### config.mk
export PLATFORM = asap7
export DESIGN_NAME = ushift_reg
export DESIGN_NICKNAME = d
export VERILOG_FILES = /design/src/rtl/ushift_reg.sv
export SDC_FILE = /design/constraint.sdc
export NUM_CORES = 1
export LEC_CHECK = 0
export BUFFER_PORTS_ARGS = -buffer_cell BUFx2_ASAP7_75t_R
export CORE_ASPECT_RATIO = 0.8
export CORE_MARGIN = 1
export CORE_UTILIZATION = 51
export CORNER = WC
export DETAILED_ROUTE_END_ITERATION = 8
export PLACE_DENSITY_LB_ADDON = 0.05
export SLEW_MARGIN = 20
export SYNTH_ARGS = -nofsm -noshare
export SYNTH_HDL_FRONTEND = slang
export SYNTH_SLANG_ARGS = --single-unit
### constraint.sdc
# times in ps, capacitances in fF
create_clock -name clk -period 510 [get_ports clk]
set_clock_uncertainty 5 [all_clocks]
set_input_delay 25.5 -clock clk [delete_from_list [all_inputs] [get_ports clk]]
set_output_delay 25.5 -clock clk [all_outputs]
set_load 1 [all_outputs]
### src/rtl/ushift_reg.sv
// Purpose : WIDTH-bit universal shift register (hold/load/shift/rotate/clear) with shift-out counter.
// Latency : 1 core clock from mode/d/sin sampled to q, shift_cnt, empty (and parity) updated.
// Backpr. : none; shift data is never blocked, en=0 is the only stall and freezes all state.
//
// Ports:
//   clk            rising-edge clock
//   async_reset_n  asynchronous active-low reset (assert async, release sync to clk)
//   en             clock enable; 0 holds q, shift_cnt, empty regardless of mode
//   mode[2:0]      000 HOLD, 001 LOAD, 010 SHL, 011 SHR, 100 ROL, 101 ROR, 110 CLEAR, 111 HOLD
//   d[WIDTH-1:0]   parallel load data
//   sin            serial input for SHL/SHR
//   q              register contents
//   sout_msb/lsb   q[WIDTH-1] / q[0], combinational from q
//   shift_cnt      shifts since last load, saturating at WIDTH
//   empty          registered, 1 when shift_cnt==WIDTH
//   parity         only with `define USHIFT_PARITY_EN: registered XOR reduction of q
module ushift_reg #(
    parameter int                 WIDTH       = 8,
    parameter logic [WIDTH-1:0]   RESET_VALUE = {WIDTH{1'b0}},
    localparam int                CNT_W       = $clog2(WIDTH + 1)
) (
    input  logic               clk,
    input  logic               async_reset_n,
    input  logic               en,
    input  logic [2:0]         mode,
    input  logic [WIDTH-1:0]   d,
    input  logic               sin,
    output logic [WIDTH-1:0]   q,
    output logic               sout_msb,
    output logic               sout_lsb,
    output logic [CNT_W-1:0]   shift_cnt,
    output logic               empty
`ifdef USHIFT_PARITY_EN
    ,
    output logic               parity
`endif
);

    typedef enum logic [2:0] {
        MODE_HOLD  = 3'b000,
        MODE_LOAD  = 3'b001,
        MODE_SHL   = 3'b010,
        MODE_SHR   = 3'b011,
        MODE_ROL   = 3'b100,
        MODE_ROR   = 3'b101,
        MODE_CLEAR = 3'b110,
        MODE_RSVD  = 3'b111
    } mode_e;

    localparam logic [CNT_W-1:0] CNT_FULL = CNT_W'(WIDTH);

    logic [WIDTH-1:0] r_q;
    logic [CNT_W-1:0] r_cnt;
    logic             r_empty;

    logic [WIDTH-1:0] w_q_nxt;
    logic [CNT_W-1:0] w_cnt_nxt;
    logic [CNT_W-1:0] w_cnt_inc;

    // Logical shifts count towards WIDTH and then stick there; the data still moves.
    assign w_cnt_inc = (r_cnt == CNT_FULL) ? r_cnt : r_cnt + CNT_W'(1);

    always_comb begin
        w_q_nxt   = r_q;
        w_cnt_nxt = r_cnt;
        case (mode_e'(mode))
            MODE_LOAD: begin
                w_q_nxt   = d;
                w_cnt_nxt = '0;
            end
            MODE_SHL: begin
                w_q_nxt   = {r_q[WIDTH-2:0], sin};
                w_cnt_nxt = w_cnt_inc;
            end
            MODE_SHR: begin
                w_q_nxt   = {sin, r_q[WIDTH-1:1]};
                w_cnt_nxt = w_cnt_inc;
            end
            // Rotates lose no data, so the shift-out count is left alone.
            MODE_ROL: w_q_nxt = {r_q[WIDTH-2:0], r_q[WIDTH-1]};
            MODE_ROR: w_q_nxt = {r_q[0], r_q[WIDTH-1:1]};
            MODE_CLEAR: begin
                w_q_nxt   = RESET_VALUE;
                w_cnt_nxt = CNT_FULL;
            end
            default: begin
                // HOLD and the reserved code keep everything.
                w_q_nxt   = r_q;
                w_cnt_nxt = r_cnt;
            end
        endcase
    end

    always_ff @(posedge clk or negedge async_reset_n) begin
        if (!async_reset_n) begin
            r_q     <= RESET_VALUE;
            r_cnt   <= CNT_FULL;
            r_empty <= 1'b1;
        end else if (en) begin
            r_q     <= w_q_nxt;
            r_cnt   <= w_cnt_nxt;
            // Derived from the next count so empty never lags shift_cnt.
            r_empty <= (w_cnt_nxt == CNT_FULL);
        end
    end

`ifdef USHIFT_PARITY_EN
    logic r_parity;

    always_ff @(posedge clk or negedge async_reset_n) begin
        if (!async_reset_n) begin
            r_parity <= ^RESET_VALUE;
        end else if (en) begin
            r_parity <= ^w_q_nxt;
        end
    end

    assign parity = r_parity;
`endif

    assign q         = r_q;
    assign sout_msb  = r_q[WIDTH-1];
    assign sout_lsb  = r_q[0];
    assign shift_cnt = r_cnt;
    assign empty     = r_empty;

endmodule

==> out/qor.csv, run 1 <==
metric;value;unit
drt_wl_total;305;um
gr-total-overflow;0;
nets;172;
die_h;6.858;um
io-pin-count;30;
path_class;reg2reg;
leakage;159.1;nW
rsz0062_at_grt;false;
hold_viol;0;
ys_async_sr_fraction;100.0;%
die_area;55.36;um2
synth-seq-cells;13;
slew_headroom;53.17;%
cts_root_buf;BUFx2;
portBuffers;29;
dp.cells;183;
yosysTopAreaCell;DFFASRHQNx1;
synth.avg_cell_area;0.1275;um2
routedWlPerCell;1.605;um
layout_commonest_cell;BUFx2;
core_area;27.51;um2
fmax;2937;MHz
clockBufferDepth;2;
synth_area_leaders;DFFASRHQNx1, AO21x1, NOR2x1;
placed_cell_area;17.48;um2
fin_area;17.99;um2
worst_r2r_path_depth;4;
drt_iter0_markers;55;
setup_viol;0;
ys_warn_count;1;
crit_path_end;shift_cnt[3]$_DFFE_PN1P_;
fin_crit_sh;66.75;%
grt_pass1_vias;1116;
r2r_slack;170;ps
max_cap_violations;0;
area_growth;19.57;%
synthCells;118;
yosysTopAreaCellShare;32.75;%
clock_sinks;13;
finalCriticalPeriod;340.4;ps
final_cells;190;
hold_class;in2async;
numCtsBuffers;3;
insertion_delay;62;ps
drc;0;
r2r-end;shift_cnt[3]$_DFFE_PN1P_;
peakVddDrop;0.9212;mV
critPathCaptureType;flop;
fp.dieW;8.072;um
track_usage;6.907;%
ys_seq_area_share;32.75;%
drtPass1Iterations;3;
total_power;0.08129;mW
cts_resized;0;
grt_first_pass_wirelength;495;um
drive_above_1_share;37.82;%
crit_required;540;ps
htreeDepth;1;
outcome;finished, final reports clean;
cts_tree;built;
drv_slew;0;
rows;17;
layout_common_cells;BUFx2, INVx1, DFFASRHQNx1, TIEHIx1, AO21x1;
ys.flop_type;DFFASRHQNx1;
finalSetupTns;0;ps
detail-route-antenna-nets;0;
grt_max_degree;24;
final_util;65.39;%
crit_path_max_fanout;6;
cts.clk_slew.worst_paths;38;ps
synth_area;15.05;um2
gp_congestion;0.5021;
powerDensity;4518;nW/um2
antennaDiodeCount;0;
vias_per_cell;6.379;
startpoint_type;flop;
crit_arrival;371;ps
synth_cell_type_count;34;
tightest_slew;149.8;ps
start_util;54.69;%
cts_setup_buffers;0;
dr_total_vias;1212;
dp_hpwl;240.5;um
crit_start;shift_cnt[0]$_DFFE_PN0P_;
r2r-start;shift_cnt[0]$_DFFE_PN0P_;
## routing by layer
layer / global-route usage, % / up-vias / routed length, um
M1: - / 466 / -
M2: 15.30 / 636 / 113
M3: 13.31 / 90 / 143
M4: 2.861 / 20 / 32
M5: 2.405 / 0 / 16
M6: 0 / 0 / 0
M7: 0 / - / 0
## Yosys cell counts (all sizes together) (2+ instances only)
library cell  number
AND2               4
AND3               9
AO21              13
AO221              6
AO32               3
BUF               10
DFFASRHQN         13
INV               19
NAND2              2
NOR2              11
NOR3               2
OA21               7
OR2                3
OR3                4
OR4                2
## cell type report
cell class / instances / area, um2
clock buffer: 4 / 0.2916
inverter: 19 / 0.8894
multi-input combinational: 75 / 7.990
sequential: 13 / 4.928
fill: 159 / 9.521
timing repair buffer: 32 / 2.333
tie: 13 / 0.5686
tap: 34 / 0.9914
## worst max-delay path, stage by stage, from the launching register on
cell	delay, ps
DFFASRHQNx1	125
OR3x1	69
NAND3x1	31
AND3x1	49
AO21x2	35
## cells by family after synthesis
group / after synthesis / share of synthesized area, %
buffers and inverters: 29 / 13.86
DFF: 13 / 32.75
xor gates and xnor gates: 1 / 1.066
other: 1 / 0.2907
and+or+nand+nor: 39 / 24.61
AOI/OAI and AO/OA: 35 / 27.42
## worst min path at each step
stage / endpoint / slack [ps]
floorplan: empty$_DFFE_PN1P_ / -22
global placement: shift_cnt[1]$_DFFE_PN0P_ / 37
detailed placement: shift_cnt[2]$_DFFE_PN0P_ / 36
CTS: shift_cnt[2]$_DFFE_PN0P_ / 3
global route: shift_cnt[2]$_DFFE_PN0P_ / 9
finish: q[7]$_DFFE_PN0P_ / 5
## where the power goes
part	switching [mW]	leakage, nW	internal (mW)
clock network	0.00758	3.77	0.00619
registers	0.00508	30.9	0.0261
logic	0.0173	124	0.0189
total	0.0300	159	0.0512
## flip-flops by register name, summed over array words and instances (netlist names)
register,cells
q,8
shift_cnt,4
empty,1
## stage by stage
stage,setup slack (ps),hold WS (ps)
2_1_floorplan,187.8,-22.34
3_3_place_gp,161.0,36.51
3_5_place_dp,155.5,35.96
4_1_cts,167.8,3.318
5_1_grt,157.0,9.217
6_report,169.6,4.666
## timing repair
action                                  in CTS  in global routing
endpoints found under the hold margin       14                  0
hold buffers                                 3                  0
endpoints found under the setup margin       0                  0
No activity file was read; power rests on OpenSTA's default activity.
==> run 2: changes to the inputs <==
clock period = 350 ps   (was 510 ps; I/O delays follow)
==> out/qor.csv, run 2 (synthesized netlist as in run 1, its figures left out) <==
metric;value;unit
io-pin-count;30;
insertion_delay;62;ps
grt_first_pass_wirelength;514;um
final_cells;197;
drt_wl_total;321;um
rows;17;
total_power;0.1216;mW
cts_setup_buffers;0;
crit_arrival;355;ps
nets;179;
dp.cells;189;
dr_total_vias;1267;
postCtsHoldBufs;4;
holdPathEnd;q[0]$_DFFE_PN0P_;
track_usage;7.155;%
placed_cell_area;17.92;um2
hold_class;in2reg;
hold_viol;0;
max_cap_violations;0;
leakage;166.1;nW
numCtsBuffers;3;
crit_path_max_fanout;4;
power_frac_seq;35.9;%
setup_viol;0;
cts_tree;built;
drt_iter0_markers;35;
r2r_slack;25;ps
combPwrFrac;47.3;%
busiest_layer;M2;
die_area;55.36;um2
fp.dieW;8.072;um
fillers;145;
die_h;6.858;um
gr-total-overflow;0;
cts_resized;0;
core_area;27.51;um2
path_class;reg2reg;
fin_area;18.50;um2
crit_required;380;ps
fmax;3079;MHz
drv_slew;0;
tightest_slew;99.78;ps
use_m2;16.04;%
clock_sinks;13;
fin_crit_sh;92.80;%
hold_depth;4;
finalCriticalPeriod;324.8;ps
antennaDiodeCount;0;
p_sw;0.04496;mW
finalSetupTns;0;ps
slew_headroom;68.82;%
drc;0;
largest_reg_flops;8;
m3_usage;13.71;%
r2r-end;shift_cnt[3]$_DFFE_PN1P_;
worst_r2r_path_depth;4;
cts_root_buf;BUFx2;
grt_pass1_vias;1181;
critPathCaptureType;flop;
area_growth;22.96;%
rsz0062_at_grt;false;
use_m4;2.641;%
htreeDepth;1;
start_util;54.69;%
clkPwrFrac;16.8;%
layout_common_cells;BUFx2, INVx1, DFFASRHQNx1, TIEHIx1, AO21x1;
clockBufferDepth;2;
drtPass1Iterations;2;
drive_above_1_share;40.49;%
cts.clk_slew.worst_paths;38;ps
p_sw_share;36.98;%
hp-start;d[0];
vias_per_cell;6.431;
r2r-start;shift_cnt[2]$_DFFE_PN0P_;
gp_congestion;0.5485;
layout_commonest_cell;BUFx2;
dp_hpwl;244.3;um
powerDensity;6570;nW/um2
startpoint_type;flop;
internal_power;0.07643;mW
peakVddDrop;1.396;mV
detail-route-antenna-nets;0;
outcome;finished, final reports clean;
grt_max_degree;15;
routedWlPerCell;1.629;um
portBuffers;29;
## run 2: cell count changes in the layout (fill, tap and decap cells not counted)
cell,change
BUFx2,+7
## run 2: through the flow
step                setup WS [ps]  hold slack, ps  utilization, %
floorplan                   27.82          -30.34               -
global placement            40.21           29.70           65.13
detailed placement          31.88           30.69           65.13
CTS                         27.33           4.745           67.25
global route                19.07           4.544           67.25
finish                      25.22           5.411           67.25
## run 2: routing by layer
metal  vias to the layer above  routed length (um)  share of wire [%]
M1                         480                   -                  -
M2                         665                 115                 36
M3                         100                 150                 47
M4                          22                  39                 12
M5                           0                  15                4.7
M6                           0                   0                  0
M7                           -                   0                  0
## run 2: how the worst max path moves through the flow
stage	start	end	slack, ps	depth (start not counted)
after floorplan	shift_cnt[0]$_DFFE_PN0P_	shift_cnt[3]$_DFFE_PN1P_	28	4
after global placement	shift_cnt[2]$_DFFE_PN0P_	shift_cnt[3]$_DFFE_PN1P_	40	4
after detailed placement	shift_cnt[2]$_DFFE_PN0P_	shift_cnt[3]$_DFFE_PN1P_	32	4
after CTS	shift_cnt[2]$_DFFE_PN0P_	shift_cnt[3]$_DFFE_PN1P_	27	4
after global routing	shift_cnt[2]$_DFFE_PN0P_	shift_cnt[3]$_DFFE_PN1P_	19	4
final	shift_cnt[2]$_DFFE_PN0P_	shift_cnt[3]$_DFFE_PN1P_	25	4
## run 2: critical path, stage by stage, from the launching register on
cell	delay, ps
DFFASRHQNx1	111
OR3x1	64
NAND3x1	32
AND3x1	49
AO21x2	36
## run 2: layout make-up
type                       count  area, um2  share of cell area [%]
clock buffer                   4     0.2916                   1.576
inverter                      19     0.8894                   4.807
tap                           34     0.9914                   5.359
sequential                    13      4.928                   26.64
tie                           13     0.5686                   3.073
multi-input combinational     75      7.990                   43.18
timing repair buffer          39      2.843                   15.37
## run 2: power by group through the flow
stage	clock network (mW)	logic, mW	registers (mW)
finish	0.0204	0.0575	0.0436
global route	0.0216	0.0603	0.0440
CTS	0.0209	0.0575	0.0435
detailed placement	0	0.0568	0.0442
global placement	0	0.0561	0.0441
floorplan	0	0.0431	0.0441
==> run 3: changes to the inputs <==
CORE_ASPECT_RATIO = not set   (was 0.8)
PLACE_DENSITY_LB_ADDON = 0.08   (was 0.05)
==> out/qor.csv, run 3 (synthesized netlist as in run 1, its figures left out) <==
metric;value;unit
crit_arrival;357;ps
rsz0062_at_grt;false;
setup_viol;0;
die_h;7.431;um
finalCriticalPeriod;323.5;ps
slew_headroom;70.33;%
gr-total-overflow;0;
core_area;27.70;um2
r2r_slack;27;ps
nets;177;
r2r-start;shift_cnt[1]$_DFFE_PN0P_;
hold_viol;0;
drt_wl_total;304;um
fillers;153;
leakage;163.9;nW
fmax;3091;MHz
clockBufferDepth;2;
portBuffers;29;
crit_required;383;ps
crit_path_max_fanout;5;
drt_iter0_markers;30;
vias_per_cell;6.226;
dp_hpwl;235.2;um
die_area;55.22;um2
drive_above_1_share;39.75;%
insertion_delay;61;ps
area_growth;22.77;%
peakVddDrop;2.949;mV
routedWlPerCell;1.528;um
dr_total_vias;1239;
drv_slew;0;
cts_root_buf;BUFx2;
finalSetupTns;0;ps
start_util;54.32;%
total_power;0.1196;mW
holdPathEnd;q[0]$_DFFE_PN0P_;
critPathCaptureType;flop;
grt_max_degree;15;
antennaDiodeCount;0;
hold_depth;4;
outcome;finished, final reports clean;
r2r-end;shift_cnt[3]$_DFFE_PN1P_;
powerDensity;6473;nW/um2
layout_commonest_cell;BUFx2;
layout_common_cells;BUFx2, INVx1, DFFASRHQNx1, TIEHIx1, AO21x1;
startpoint_type;flop;
largest_reg_flops;8;
fp.dieW;7.431;um
fin_crit_sh;92.43;%
rows;19;
detail-route-antenna-nets;0;
hp-start;d[0];
grt_first_pass_wirelength;499;um
hold_class;in2reg;
io-pin-count;30;
gp_congestion;0.5282;
cts_tree;built;
worst_r2r_path_depth;4;
track_usage;6.716;%
clock_sinks;13;
numCtsBuffers;3;
max_cap_violations;0;
drtPass1Iterations;3;
cts.clk_slew.worst_paths;38;ps
htreeDepth;1;
grt_pass1_vias;1128;
tightest_slew;94.95;ps
path_class;reg2reg;
drc;0;
run 3: worst max path at each step:
stage / cells after the start / slack, ps / endpoint / from
after floorplan: 4 / 28 / shift_cnt[3]$_DFFE_PN1P_ / shift_cnt[0]$_DFFE_PN0P_
after global placement: 4 / 34 / shift_cnt[3]$_DFFE_PN1P_ / shift_cnt[1]$_DFFE_PN0P_
after detailed placement: 4 / 29 / shift_cnt[3]$_DFFE_PN1P_ / shift_cnt[1]$_DFFE_PN0P_
after CTS: 4 / 27 / shift_cnt[3]$_DFFE_PN1P_ / shift_cnt[1]$_DFFE_PN0P_
after global routing: 4 / 16 / shift_cnt[3]$_DFFE_PN1P_ / shift_cnt[1]$_DFFE_PN0P_
final: 4 / 27 / shift_cnt[3]$_DFFE_PN1P_ / shift_cnt[1]$_DFFE_PN0P_
run 3: where the power goes:
part | leakage [nW] | internal, mW | switching, mW | total (mW)
Combinational | 129 | 0.0285 | 0.0270 | 0.0557
Clock | 3.77 | 0.00902 | 0.0112 | 0.0202
Sequential | 30.9 | 0.0380 | 0.00566 | 0.0437
run 3: final cells by class:
type                            instances  area (um2)  share of cell area (%)
Tap cell                               38       1.108                   5.998
Clock buffer                            4      0.2916                   1.579
Multi-Input combinational cell         75       7.990                   43.25
Timing Repair Buffer                   37       2.697                   14.60
Tie cell                               13      0.5686                   3.078
Inverter                               19      0.8894                   4.815
Sequential cell                        13       4.928                   26.68
run 3: what timing repair did:
item / in CTS / in global routing
hold buffers: 4 / 0
setup buffers: 0 / 0
gates resized for setup: 0 / 0
hold endpoints to repair: 14 / 0
run 3: metal layers:
metal	up-vias	wire (um)	track usage, %
M2	664	111	15.52
M7	-	0	0
M5	0	12	2.217
M1	476	-	-
M3	81	146	12.77
M4	18	33	2.391
M6	0	0	0
run 3: critical path, stage by stage, from the launching register on:
cell and delay (ps):
DFFASRHQNx1 116, OR3x1 66, NAND3x1 31, AND3x1 47
AO21x2 35
run 3: through the flow:
step                hold WS (ps)  std cells  area (um2)  setup WS, ps  util, %
floorplan                 -30.34        130       15.57         27.82        -
global placement           29.45        191       17.89         34.25    64.58
detailed placement         29.99        191       17.89         29.34    64.58
CTS                        4.336        199       18.47         27.17    66.68
global route               5.210        199       18.47         15.90    66.68
finish                     6.326        199       18.47         26.51    66.68
